`config.mk`:
```
export PLATFORM = ihp-sg13g2
export DESIGN_NAME = clz_share_arbiter
export DESIGN_NICKNAME = d
export VERILOG_FILES = /design/src/rtl/clz_share_arbiter.sv
export SDC_FILE = /design/constraint.sdc
export NUM_CORES = 1
export LEC_CHECK = 0
export ABC_CLOCK_PERIOD_IN_PS = 1700
export BUFFER_PORTS_ARGS = -buffer_cell sg13g2_buf_2
export CAP_MARGIN = 30
export CORE_MARGIN = 17
export CORE_UTILIZATION = 53
export CTS_CLUSTER_SIZE = 7
export DETAILED_ROUTE_END_ITERATION = 10
export HOLD_SLACK_MARGIN = 0.03
export MAX_ROUTING_LAYER = Metal4
export PLACE_DENSITY = 0.91
export SLEW_MARGIN = 20
export SYNTH_ARGS = -nofsm -noshare
export SYNTH_HDL_FRONTEND = slang
export SYNTH_SLANG_ARGS = --single-unit
```
`constraint.sdc`:
```
create_clock -name clk -period 1.7 [get_ports clk]
set_input_delay 0.34 -clock clk [delete_from_list [all_inputs] [get_ports clk]]
set_output_delay 0.34 -clock clk [all_outputs]
set_load 0.01 [all_outputs]
```
`src/rtl/clz_share_arbiter.sv`:
```
// Round-robin front end that shares one leading-zero counter between NUM_REQ
// requesters through a two-stage stallable pipeline (capture, then count).
module clz_share_arbiter #(
  parameter int NUM_REQ = 4,
  parameter int W_IN    = 8,
  parameter int W_OUT   = $clog2(W_IN),
  parameter int ID_W    = $clog2(NUM_REQ)
) (
  input  logic                    clk,
  input  logic                    rst,
  input  logic [NUM_REQ-1:0]      req_valid,
  output logic [NUM_REQ-1:0]      req_ready,
  input  logic [NUM_REQ*W_IN-1:0] req_data,
  output logic                    rsp_valid,
  input  logic                    rsp_ready,
  output logic [ID_W-1:0]         rsp_id,
  output logic [W_OUT-1:0]        rsp_count,
  output logic                    rsp_zero
);

  // All-zero input yields all ones; consumers qualify the count with rsp_zero.
  function automatic logic [W_OUT-1:0] count_lead_zero(input logic [W_IN-1:0] x);
    logic [W_OUT-1:0] cnt;
    cnt = W_OUT'(W_IN - 1);
    for (int i = 0; i < W_IN; i++) begin
      if (x[i]) cnt = W_OUT'(W_IN - 1 - i);
    end
    return cnt;
  endfunction

  logic [ID_W-1:0]  ptr_q, ptr_d;
  logic             s1_valid_q, s1_valid_d;
  logic [W_IN-1:0]  s1_data_q, s1_data_d;
  logic [ID_W-1:0]  s1_id_q, s1_id_d;
  logic             rsp_valid_q, rsp_valid_d;
  logic [ID_W-1:0]  rsp_id_q, rsp_id_d;
  logic [W_OUT-1:0] rsp_count_q, rsp_count_d;
  logic             rsp_zero_q, rsp_zero_d;

  logic             out_free, s1_free, grant_vld, accept;
  logic [ID_W-1:0]  grant_id;
  logic [W_IN-1:0]  grant_data;
  logic [W_OUT-1:0] clz_count;

  // Arbitrate: first valid requester at or after ptr, wrapping.
  always_comb begin
    int              idx_i;
    logic [ID_W-1:0] idx;
    idx_i     = 0;
    idx       = '0;
    grant_vld = 1'b0;
    grant_id  = '0;
    for (int k = 0; k < NUM_REQ; k++) begin
      idx_i = (int'(ptr_q) + k) % NUM_REQ;
      idx   = ID_W'(idx_i);
      if (!grant_vld && req_valid[idx]) begin
        grant_vld = 1'b1;
        grant_id  = idx;
      end
    end
  end

  always_comb begin
    out_free   = !rsp_valid_q || rsp_ready;
    s1_free    = !s1_valid_q || out_free;
    accept     = grant_vld && s1_free && !rst;
    req_ready  = '0;
    if (accept) req_ready[grant_id] = 1'b1;
    grant_data = '0;
    for (int i = 0; i < NUM_REQ; i++) begin
      if (ID_W'(i) == grant_id) grant_data = req_data[i*W_IN +: W_IN];
    end
    clz_count  = count_lead_zero(s1_data_q);
  end

  // Stage 1 capture and stage 2 compute/register.
  always_comb begin
    ptr_d       = ptr_q;
    s1_valid_d  = s1_valid_q;
    s1_data_d   = s1_data_q;
    s1_id_d     = s1_id_q;
    rsp_valid_d = rsp_valid_q;
    rsp_id_d    = rsp_id_q;
    rsp_count_d = rsp_count_q;
    rsp_zero_d  = rsp_zero_q;
    if (accept) begin
      s1_valid_d = 1'b1;
      s1_data_d  = grant_data;
      s1_id_d    = grant_id;
      ptr_d      = (grant_id == ID_W'(NUM_REQ - 1)) ? '0 : grant_id + ID_W'(1);
    end else if (s1_free) begin
      s1_valid_d = 1'b0;
    end
    if (out_free) begin
      rsp_valid_d = s1_valid_q;
      if (s1_valid_q) begin
        rsp_count_d = clz_count;
        rsp_zero_d  = (s1_data_q == '0);
        rsp_id_d    = s1_id_q;
      end
    end
  end

  always_ff @(posedge clk or posedge rst) begin
    if (rst) begin
      ptr_q       <= '0;
      s1_valid_q  <= 1'b0;
      rsp_valid_q <= 1'b0;
      rsp_id_q    <= '0;
      rsp_count_q <= '0;
      rsp_zero_q  <= 1'b0;
    end else begin
      ptr_q       <= ptr_d;
      s1_valid_q  <= s1_valid_d;
      rsp_valid_q <= rsp_valid_d;
      rsp_id_q    <= rsp_id_d;
      rsp_count_q <= rsp_count_d;
      rsp_zero_q  <= rsp_zero_d;
    end
  end

  // Stage-1 payload is qualified by s1_valid_q, so it needs no reset.
  always_ff @(posedge clk) begin
    s1_data_q <= s1_data_d;
    s1_id_q   <= s1_id_d;
  end

  assign rsp_valid = rsp_valid_q;
  assign rsp_id    = rsp_id_q;
  assign rsp_count = rsp_count_q;
  assign rsp_zero  = rsp_zero_q;

endmodule

```
# Word-level counts from Yosys, hierarchy flattened
# Index checks and enable logic that the tools add are counted.
totals:
  regBits: 20
  romBits: 0
  mem_count: 0
  output_inout_bits: 11
  latchBits: 0
  mem_bits_rw: 0
  wordCells: 73
op_classes:
  n_eq_ne: 4
  n_lt_le_gt_ge: 6
  n_mux: 33
  n_shift: 0
  reduce_logical: 18
  add_sub_neg: 4
  n_bitwise: 0
  n_div: 0
  n_mul: 0
ops:
  columns: ["cell", "count"]
  rows:
  - ["$mux 8", 4]
  - ["$mux 3", 6]
  - ["$lt 2x3->1 const B", 5]
  - ["$mux 1", 12]
  - ["$mux 2", 5]
  - ["$bmux 1 s2", 4]
  - ["$logic_not 8->1", 1]
  - ["$logic_and 1x1->1", 6]
  - ["$logic_not 1->1", 6]
  - ["$add 2x1->2 const B", 2]
  - ["$add 2x2->2 const B", 2]
  - ["$eq 2x2->1 const A", 2]
  - ["$mux 4", 1]
  - ["$demux 1 s2", 1]
  - ["$eq 1x2->1 const A", 1]
  - ["$eq 2x2->1 const B", 1]
  - ["$ge 2x1->1 const B", 1]
  - ["$logic_not 2->1", 1]
  - ["$logic_or 1x1->1", 2]
  - ["$reduce_and 2->1", 1]
  - ["$reduce_bool 2->1", 1]

# Depth between registers and ports, before layout
# Gate-level depths: netlist (run 1).
logic_depth:
  depth_word: 17
  mapped_depth: 7

# Worst setup path after synthesis (run 1)
# Ideal clock, no wire load.
synth_timing:
  path_type: "input to output"
  start: "in req_valid[0]"
  end: "out req_ready[3]"
  t_arrival_ns: 1.055
  setup_slack_ns: 0.305
  path_stages: 6
  path_buffers: 1
  cell_sequence: "nor2b_1 -> or3_1 -> a21oi_2 -> buf_8 -> nor2b_2 -> nor2b_1"
synth_via:
  elab_chain_cells: 17
  word_cells_on_any_way: 30
  cone_classes: "2 x order compare; 19 x mux; 9 x reduce/logical"
synth_rtl:
  columns: ["item", "line", "rtl"]
  rows:
  - ["start, declared", "11", "input logic [NUM_REQ-1:0] req_valid,"]
  - ["$bmux 1 s2", "56", "if (!grant_vld && req_valid[idx]) begin"]
  - ["$mux 1 (not written as such)", "56", null]
  - ["$mux 1", "56", null]
  - ["$logic_not 1->1", "56", null]
  - ["$logic_and 1x1->1", "56", null]
  - ["$mux 1", "56", null]
  - ["$logic_not 1->1", "56", null]
  - ["$logic_and 1x1->1", "56", null]
  - ["$mux 1", "56", null]
  - ["$logic_not 1->1", "56", null]
  - ["$logic_and 1x1->1", "56", null]
  - ["$mux 2", "56", null]
  - ["$lt 2x3->1 (not written as such) or $ge 2x1->1 (tied branches)", "68", "if (accept) req_ready[grant_id] = 1'b1;"]
  - ["$logic_and 1x1->1 (not written as such)", "68", null]
  - ["$mux 1 (not written as such)", "68", null]
  - ["$demux 1 s2", "68", null]
  - ["$mux 4 (*)", "68", null]
  - ["end, declared", "12", "output logic [NUM_REQ-1:0] req_ready,"]
# Mark *: on every way between the ends. The rest lies on a longest branch, timed or not. The select of a mux whose other input is x is not followed.

# Worst setup path in the final report (run 1)
layout_timing:
  start: "reg ptr_q[1]"
  end: "out req_ready[0]"
layout_via:
  elab_chain_cells: 17
  word_cells_on_any_way: 33
  cone_classes: "3 x add/sub; 2 x order compare; 19 x mux; 9 x reduce/logical"
layout_rtl:
  columns: ["item", "line", "rtl"]
  rows:
  - ["start, declared", "31", "logic [ID_W-1:0] ptr_q, ptr_d;"]
  - ["start signal, assigned", "113", "ptr_q <= ptr_d;"]
  - ["branches (longest 16 deep; another with $lt 2x3->1)", null, null]
  - ["$mux 4 (*)", "68", null]
# Mark *: on every way between the ends. The select of a mux whose other input is x is not followed.

==> flow_summary_export.csv, run 1 <==
group,metric,value,unit
die,rows,16,
clock_tree,worstSkewPairLatency,0.19,ns
sta,rsz0062_at_grt,"no",
global_route,grt_pass1_vias,1008,
routing,drt_pass1_iterations,4,
sta,skew,0.004164,ns
sta,hold_viol_final,0,
critical_path,criticalPathCategory,"reg -> out",
routing,wl_metal2,2355,um
critical_path,end_kind,"primary output",
routing,vias,952,
clock_tree,cts.sinks,20,
clock_tree,clkTransAtPathRegs,0.05,ns
outcome,status,"completed",
routing,via_per_inst,5.805,
sta,fin_crit_sh,91.14,%
final_layout,drive_gt1_share,35.37,%
final_layout,final_cell_count_no_fill,164,
pwr,power_leakage,92.87,nW
sta,post-route-min-period,1.549,ns
global_route,grt_use_total,9.313,%
global_route,grt_use_metal2,18.70,%
placed_design,placed_cells,159,
sta,finalSetupViolations,0,
critical_path,required,1.36,ns
placed_design,dp_hpwl,3621,um
die,die_area,0.009360,mm2
die,core-area,0.003774,mm2
pwr,peakVddDrop,0.005038,V
sta,drv_fanout,0,
global_route,grt_max_degree,9,
synth,ys_top_cells_by_area,"dfrbpq_1 47%, mux4_1 15%, mux2_1 9.6%",
routing,post-route-drc-count,0,
clock_tree,cts-buffers-inserted,5,
pwr,p_per_area,641.1,mW/mm2
global_route,grt_pass1_wl,6588,um
clock_tree,htreeDepth,2,
synth,syn-cell-area,0.002087,mm2
global_route,grt_antenna_before_repair,0,
clock_tree,cts_tree,"built",
routing,wl_metal4,144,um
critical_path,reg2reg_from,"ptr_q[1]$_DFFE_PP0P_",
die,io_pins,50,
placed_design,gp_congestion,0.7127,
worst_hold_path,worst_hold_path_type,"reg -> reg",
placed_design,dp_slack,0.1782,ns
die,initial_core_util,55.29,%
sta,worst_pin_slew,0.2377,ns
critical_path,critPathLaunchType,"register",
sta,clock.fmax,0.6454,GHz
clock_tree,ctsResizeCount,0,
sta,slew_headroom,90.52,%
critical_path,timing.rr.end,"s1_data_q[7]$_DFFE_PP_",
global_route,grt.busiest_layer,"Metal2",
synth,synth_area_leader_cell,"dfrbpq_1",
synth,syn_inst,97,
synth,synth.yosys.warnings,1,
clock_tree,ctsHoldBuffers,0,
routing,wl_per_cell,25.45,um
synth,yosysTopAreaCellShare,46.96,%
worst_hold_path,min_to,"rsp_zero$_DFFE_PP0P_",
worst_hold_path,hold_depth,2,
synth,seq_area_frac_synth,46.96,%
final_layout,layout-area-overhead-vs-synth,25.04,%
routing,ant_nets,0,
synth,ys.flop_type,"dfrbpq_1",
die,die_h,96.75,um
routing,wirelength,4174,um
critical_path,worstPathMaxFanout,8,
job,maxCapViolCount,0,
final_layout,diodes,0,
clock_tree,cts_root_buffer,"buf_2",
critical_path,reg2reg_depth,7,
routing,wl_metal3,1674,um
global_route,grt_overflow,0,
sta,fin_ws,0.1506,ns
worst_hold_path,min_from,"rsp_zero$_DFFE_PP0P_",
sta,fin_tns_setup,0,ns
critical_path,critPathArrivalTime,1.21,ns
die,die_w,96.75,um
clock_tree,cts_setup_buffers,0,
placed_design,port_buffers,49,
synth,synth_commonest_cells,"20 x dfrbpq_1, 11 x mux2_1, 8 x mux4_1, 7 x o21ai_1, 6 x inv_1",
sta,final_max_slew_viol_count,0,
synth,postSynthAreaPerCell,21.51,um2
global_route,metal4_usage,0,%
routing,drt_iter0_drc,41,
synth,yosysMostFrequentCell,"dfrbpq_1",
synth,ys_ff_latch,20,
final_layout,nNetsFinal,205,
clock_tree,cts_buffer_depth,2,
die,nWellTaps,0,
synth,synthDistinctLibCells,25,
global_route,use_metal3,9.259,%
critical_path,r2r_slack,0.38,ns
-- per-stage QoR --
stage	power [W]	utilization (%)	hold WS (ns)	area, um2
after detailed placement	0.001538	67.93	0.2821	2564
final	0.001673	69.13	0.2950	2609
after global routing	0.001761	69.13	0.2878	2609
after floorplan	0.001415	-	0.2619	2152
after global placement	0.001504	67.93	0.2727	2564
after CTS	0.001681	69.13	0.2984	2609
-- kinds of logic (layout without fill, tap and decap cells) --
group,after synthesis,in the layout,share of synthesized area (%)
compound gates,15,15,7.739
buf+inv,10,68,6.696
other cells,1,10,0.3478
xor+xnor,1,1,0.6957
mux,19,19,24.17
flops,20,20,46.96
simple gates,31,31,13.39
-- routing by layer --
metal   vias to the layer above  share of wire, %
Metal1                      497                 -
Metal5                        -                 0
Metal3                       32                40
Metal2                      423                56
Metal4                        0               3.4
-- sequential cells by signal, summed over array words and instances (netlist names) --
register    cells
s1_data_q       8
rsp_count       3
ptr_q           2
rsp_id          2
s1_id_q         2
rsp_valid       1
rsp_zero        1
s1_valid_q      1
-- report_power, final --
group          switching, W  total [W]  internal, W
registers         0.0000902   0.000972     0.000882
clock network     0.0000904   0.000149    0.0000583
logic              0.000208   0.000552     0.000344
total              0.000389    0.00167      0.00128
-- layout by cell type (no fill, tap or decap), drive strengths merged --
cell and count:
a21o 4, a21oi 4, and2 1, buf 62, dfrbpq 20, inv 6, mux2 11, mux4 8
nand2 5, nand2b 4, nand3 2, nand3b 1, nor2 5, nor2b 6, nor3 2, nor4 3
o21ai 7, or2 1, or3 1, tiehi 10, xor2 1
-- worst max path at each step --
stage,startpoint,endpoint,cells after the start
after global routing,ptr_q[1]$_DFFE_PP0P_,req_ready[0],6
after CTS,ptr_q[1]$_DFFE_PP0P_,req_ready[0],6
after detailed placement,req_valid[0],req_ready[0],7
after floorplan,req_valid[0],req_ready[3],6
after global placement,req_valid[0],req_ready[0],7
final,ptr_q[1]$_DFFE_PP0P_,req_ready[0],6
-- critical path, stage by stage (launching register included) --
cell      delay (ns)
dfrbpq_1        0.23
a21o_1          0.13
a21oi_2         0.06
o21ai_1         0.21
buf_8           0.16
nor2b_1         0.12
buf_2           0.10
-- cell type report --
| cell class | instances | area, um2 |
|---|---|---|
| repair buffers | 57 | 518.9 |
| fillers | 169 | 1165 |
| inverters | 6 | 32.66 |
| tie cells | 10 | 72.58 |
| multi-input cells | 66 | 959.8 |
| flip-flops and latches | 20 | 979.8 |
| clock buffers | 5 | 45.36 |
No activity file was read; power rests on OpenSTA's default activity.
==> run 2: changes to the inputs <==
Settings changed: CORE_AREA from default to 17 17 80 83, CORE_MARGIN 17 to default, CORE_UTILIZATION 53 to default, CTS_BUF_LIST from default to sg13g2_buf_8, DIE_AREA from default to 0 0 97 100.
==> run 2 against run 1 <==
Net effect: utilization grew 2.0 points; maximum frequency rose by 2.0%; combinational power about the same; global-route usage grew 0.33 points; sequential share of layout area is 1.0 points lower; clock power is 120% higher; hold slack worse by 0.0081 ns; register-to-register slack about the same; design area increased by 2.9%; critical endpoint unchanged; largest cell class unchanged; largest power group unchanged; highest routed layer unchanged.
==> flow_summary_export.csv, run 2 (synthesis gave the netlist of run 1 again) <==
group,metric,value,unit
placed_design,gp_congestion,0.7084,
sta,fin_ws,0.1807,ns
outcome,status,"completed",
job,maxCapViolCount,0,
critical_path,criticalPathCategory,"in -> out",
sta,slew_headroom,89.07,%
sta,skew,0.0009795,ns
final_layout,layout-area-overhead-vs-synth,28.61,%
die,nWellTaps,0,
sta,fin_crit_sh,89.37,%
worst_hold_path,worst_hold_path_type,"reg -> reg",
sta,hold_viol_final,0,
placed_design,port_buffers,49,
final_layout,fin_area,0.002684,mm2
pwr,power_leakage,88.38,nW
final_layout,nNetsFinal,205,
critical_path,worstPathMaxFanout,8,
clock_tree,cts_buffer_depth,2,
clock_tree,worstSkewPairLatency,0.14,ns
global_route,grt_overflow,0,
sta,final_max_slew_viol_count,0,
clock_tree,htreeDepth,2,
final_layout,final_cell_mix,"50 x buf_2, 20 x dfrbpq_1, 11 x mux2_1",
sta,clock.fmax,0.6582,GHz
die,die_h,100,um
critical_path,crit_path_frequent_cell,"buf_2",
clock_tree,cts-buffers-inserted,5,
clock_tree,cts_root_buffer,"buf_8",
pwr,peakVddDrop,0.005437,V
sta,post-route-min-period,1.519,ns
placed_design,dpl_cell_area,0.002566,mm2
routing,drt_pass1_iterations,4,
clock_tree,clkTransAtPathRegs,0.02,ns
final_layout,multi_input_area,959.8,um2
sta,hold_slack,0.2869,ns
die,rows,16,
critical_path,end_kind,"primary output",
critical_path,cp_slowest_cell,"o21ai_1",
sta,drv_fanout,0,
final_layout,regMostFlops,"s1_data_q",
global_route,grt_max_degree,9,
global_route,grt_use_total,9.645,%
critical_path,required,1.36,ns
die,die_w,97,um
die,initial_core_util,55.29,%
pwr,p_per_area,693.2,mW/mm2
clock_tree,ctsResizeCount,0,
final_layout,seq_area,979.8,um2
sta,worst_pin_slew,0.2740,ns
final_layout,largest_reg_flops,8,
final_layout,n_fill_cell,167,
sta,rsz0062_at_grt,"no",
die,core-area,0.003774,mm2
critical_path,path_cells,"buf_2 -> a21o_1 -> a21oi_2 -> o21ai_1 -> buf_8 -> nor2b_1 -> buf_2",
placed_design,dp_hpwl,3603,um
routing,via_per_inst,5.866,
die,die_area,0.009700,mm2
routing,post-route-drc-count,0,
routing,drt_iter0_drc,69,
final_layout,diodes,0,
clock_tree,ctsHoldBuffers,0,
global_route,grt_pass1_wl,6796,um
routing,wirelength,4265,um
final_layout,layout_commonest_cell,"buf_2",
routing,ant_nets,0,
clock_tree,cts_tree,"built",
critical_path,cpPeakStageDelay,0.22,ns
sta,finalSetupViolations,0,
routing,vias,962,
critical_path,critPathLaunchType,"input pin",
pwr,finalPower,0.001860,W
critical_path,critPathArrivalTime,1.18,ns
routing,wl_per_cell,26.01,um
final_layout,drive_gt1_share,35.98,%
clock_tree,cts.sinks,20,
placed_design,dp_slack,0.1778,ns
sta,fin_tns_setup,0,ns
global_route,grt_antenna_before_repair,0,
die,io_pins,50,
global_route,grt_pass1_vias,1024,
clock_tree,cts_setup_buffers,0,
## run 2: power by group
part | total [W] | switching [W] | internal [W]
Sequential | 0.000979 | 0.0000919 | 0.000887
Combinational | 0.000553 | 0.000207 | 0.000346
Clock | 0.000329 | 0.000113 | 0.000216
## run 2: through the flow
| step | std cells | utilization, % |
|---|---|---|
| global route | 164 | 71.11 |
| finish | 164 | 71.11 |
| floorplan | 106 | - |
| CTS | 164 | 71.11 |
| detailed placement | 159 | 67.98 |
| global placement | 159 | 67.98 |
## run 2: routing by layer
metal,GRT usage (%),wire [um]
Metal5,-,0
Metal3,9.799,1781
Metal2,19.07,2355
Metal4,0,128
## run 2: final cells by class
type / count / area share, %
clock buffers: 5 / 4.395
inverters: 6 / 1.217
multi-input cells: 66 / 35.77
flip-flops and latches: 20 / 36.51
tie cells: 10 / 2.705
repair buffers: 57 / 19.40
## run 2: worst paths after layout
check,slack [ns],cells past startpoint,end,from
setup / recovery,0.18,7,req_ready[0],req_valid[0]
min in group asynchronous,0.45,2,ptr_q[0]$_DFFE_PP0P_,rst
max in group asynchronous,0.97,3,rsp_count[1]$_DFFE_PP0P_,rst
setup reg to reg,0.38,7,s1_data_q[0]$_DFFE_PP_,ptr_q[1]$_DFFE_PP0P_
hold / removal,0.29,2,s1_id_q[1]$_DFFE_PP_,s1_id_q[1]$_DFFE_PP_
hold reg to reg,0.29,2,s1_id_q[1]$_DFFE_PP_,s1_id_q[1]$_DFFE_PP_
## run 2: critical path, delay by kind of cell
| kind | cells | cell delay, ns |
|---|---|---|
| and+or+nand+nor | 1 | 0.11 |
| buffers and inverters | 3 | 0.33 |
| AOI/OAI and AO/OA | 3 | 0.39 |
==> run 3: changes to the inputs <==
Settings changed: ABC_AREA from default to 1, CORE_AREA 17 17 80 83 to default, CORE_ASPECT_RATIO from default to 1.25, CORE_MARGIN from default to 17, CORE_UTILIZATION from default to 55, DIE_AREA 0 0 97 100 to default, PLACE_DENSITY 0.91 to 0.89, REMOVE_ABC_BUFFERS from default to 1.
==> run 3 against run 2 <==
Net effect: final cell count grew 75%; die area rose by 12%; clock skew grew 0.0014 ns; synthesized cell count grew 120%; non-clock buffer count is 10 higher; register-to-register slack worse by 0.23 ns.
==> flow_summary_export.csv, run 3 <==
group,metric,value,unit
clock_tree,htreeDepth,2,
clock_tree,cts_root_buffer,"buf_8",
synth,ys_top_cells_by_area,"dfrbpq_1 36%, nand2_1 12%, nand3_1 12%",
synth,synth_area_leader_cell,"dfrbpq_1",
routing,drt_iter0_drc,56,
die,nWellTaps,0,
final_layout,final_cell_mix,"52 x buf_2, 43 x nand2_1, 36 x nand3_1",
placed_design,dp_hpwl,4509,um
synth,syn-cell-area,0.002707,mm2
final_layout,diodes,0,
global_route,grt_overflow,0,
final_layout,seq_area,983.4,um2
critical_path,cpPeakStageDelay,0.22,ns
clock_tree,clkTransAtPathRegs,0.03,ns
sta,fin_crit_sh,95.55,%
placed_design,gp_congestion,0.6977,
critical_path,critPathTopFamily,"simple AND/OR/NAND/NOR gates",
die,die_w,96.75,um
global_route,grt_max_degree,9,
outcome,status,"completed",
synth,syn_inst,214,
die,initial_core_util,57.38,%
global_route,grt_pass1_wl,8733,um
critical_path,path_cells,"buf_4 -> nand2_1 -> nand2_1 -> nor2_1 -> o21ai_1 -> nand2_1 -> nor2b_2 -> nand2_2 -> nor2_1 -> buf_2",
routing,wirelength,5394,um
final_layout,n_fill_cell,260,
die,core-area,0.004717,mm2
synth,ys_ff_latch,20,
sta,worst_pin_slew,0.2083,ns
sta,post-route-min-period,1.624,ns
critical_path,crit_path_frequent_cell,"nand2_1",
sta,slew_headroom,91.69,%
placed_design,dp_slack,0.1238,ns
critical_path,end_kind,"primary output",
clock_tree,ctsHoldBuffers,0,
routing,via_per_inst,5.240,
critical_path,crit_buf_inv,2,
routing,drt_pass1_iterations,4,
final_layout,layout-area-overhead-vs-synth,22.39,%
routing,post-route-drc-count,0,
clock_tree,cts_tree,"built",
final_layout,nNetsFinal,328,
synth,synth.yosys.warnings,1,
synth,synthDistinctLibCells,27,
final_layout,drive_gt1_share,27.53,%
sta,final_max_slew_viol_count,0,
worst_hold_path,worst_hold_path_type,"reg -> reg",
die,die_h,112.4,um
critical_path,critPathArrivalTime,1.28,ns
critical_path,required,1.36,ns
routing,wl_per_cell,18.79,um
critical_path,criticalPathCategory,"reg -> out",
synth,synth_commonest_cells,"46 x nand2_1, 36 x nand3_1, 32 x nor2_1, 20 x dfrbpq_1, 19 x inv_1",
clock_tree,cts-buffers-inserted,5,
final_layout,layout_commonest_cell,"buf_2",
final_layout,largest_reg_flops,8,
global_route,grt_use_total,10.07,%
routing,ant_nets,0,
synth,ys.flop_type,"dfrbpq_1",
clock_tree,worstSkewPairLatency,0.14,ns
sta,hold_slack,0.2932,ns
routing,vias,1504,
sta,clock.fmax,0.6156,GHz
die,rows,20,
clock_tree,cts_buffer_depth,2,
synth,yosysTopAreaCellShare,36.19,%
global_route,grt_antenna_before_repair,0,
final_layout,multi_input_area,0.001433,mm2
sta,drv_fanout,0,
synth,postSynthAreaPerCell,12.65,um2
synth,yosysMostFrequentCell,"nand2_1",
clock_tree,cts.sinks,20,
sta,skew,0.002341,ns
job,maxCapViolCount,0,
final_layout,regMostFlops,"s1_data_q",
global_route,grt_pass1_vias,1548,
sta,fin_tns_setup,0,ns
sta,fin_ws,0.07560,ns
die,die_area,0.01088,mm2
critical_path,cp_slowest_cell,"dfrbpq_2",
sta,finalSetupViolations,0,
sta,hold_viol_final,0,
placed_design,port_buffers,49,
critical_path,worstPathMaxFanout,8,
die,io_pins,50,
synth,seq_area_frac_synth,36.19,%
critical_path,critPathLaunchType,"register",
run 3: cell count changes after synthesis, sizes merged, moves of 3 or more:
cell and change:
nand2 +44, nand3 +34, nor2b +6, a21oi +6, nor2 +31, buf +4, inv +15, mux4 -8
o21ai +3, mux2 -10
run 3: routing by layer:
metal / routed length [um] / share of wire, % / up-vias / GRT usage, %
Metal1: - / - / 838 / -
Metal2: 3104 / 58 / 644 / 18.85
Metal3: 2224 / 41 / 22 / 11.02
Metal5: 0 / 0 / - / -
Metal4: 64 / 1.2 / 0 / 0
run 3: cell type report:
class	count	share of cell area (%)
clock buffer	5	3.560
sequential	20	29.68
multi-input combinational	164	43.26
timing repair buffer	67	17.74
tie	10	2.191
inverter	21	3.560
run 3: repair_timing:
item                       4_1_cts  5_1_grt
pin swaps                        0        3
gates cloned                     0        0
setup buffers                    0        3
setup endpoints to repair        2        9
resized for setup                1        9
run 3: logic make-up after synthesis:
family	synth area share (%)
flops	36.19
simple gates	42.09
mux	0.6702
xor+xnor	1.072
buf+inv	11.46
compound gates	8.244
other cells	0.2681
run 3: stage by stage:
stage,std cells,area (um2),utilization (%)
after floorplan,215,2580,-
after global placement,279,3139,66.54
after detailed placement,279,3139,66.54
after CTS,284,3259,69.08
after global routing,287,3313,70.23
final,287,3313,70.23
run 3: final timing paths:
kind                                     startpoint                  endpoint  slack (ns)  cells after the start
setup reg to reg               ptr_q[0]$_DFFE_PP0P_    s1_data_q[5]$_DFFE_PP_        0.15                     13
setup / recovery               ptr_q[0]$_DFFE_PP0P_              req_ready[0]        0.08                     10
min in group asynchronous                       rst      ptr_q[1]$_DFFE_PP0P_        0.52                      2
hold reg to reg            rsp_count[1]$_DFFE_PP0P_  rsp_count[1]$_DFFE_PP0P_        0.29                      2
max in group asynchronous                       rst  rsp_count[1]$_DFFE_PP0P_        0.95                      3
hold / removal             rsp_count[1]$_DFFE_PP0P_  rsp_count[1]$_DFFE_PP0P_        0.29                      2
run 3: tightest hold or removal path: stages, from the launching register on:
cell	delay (ns)
dfrbpq_1	0.17
nand2_1	0.05
o21ai_1	0.04
Power of run 3 is left out: the tool's default activity adds up to more than one toggle a clock period on the data nets, which glitch-free logic cannot reach.
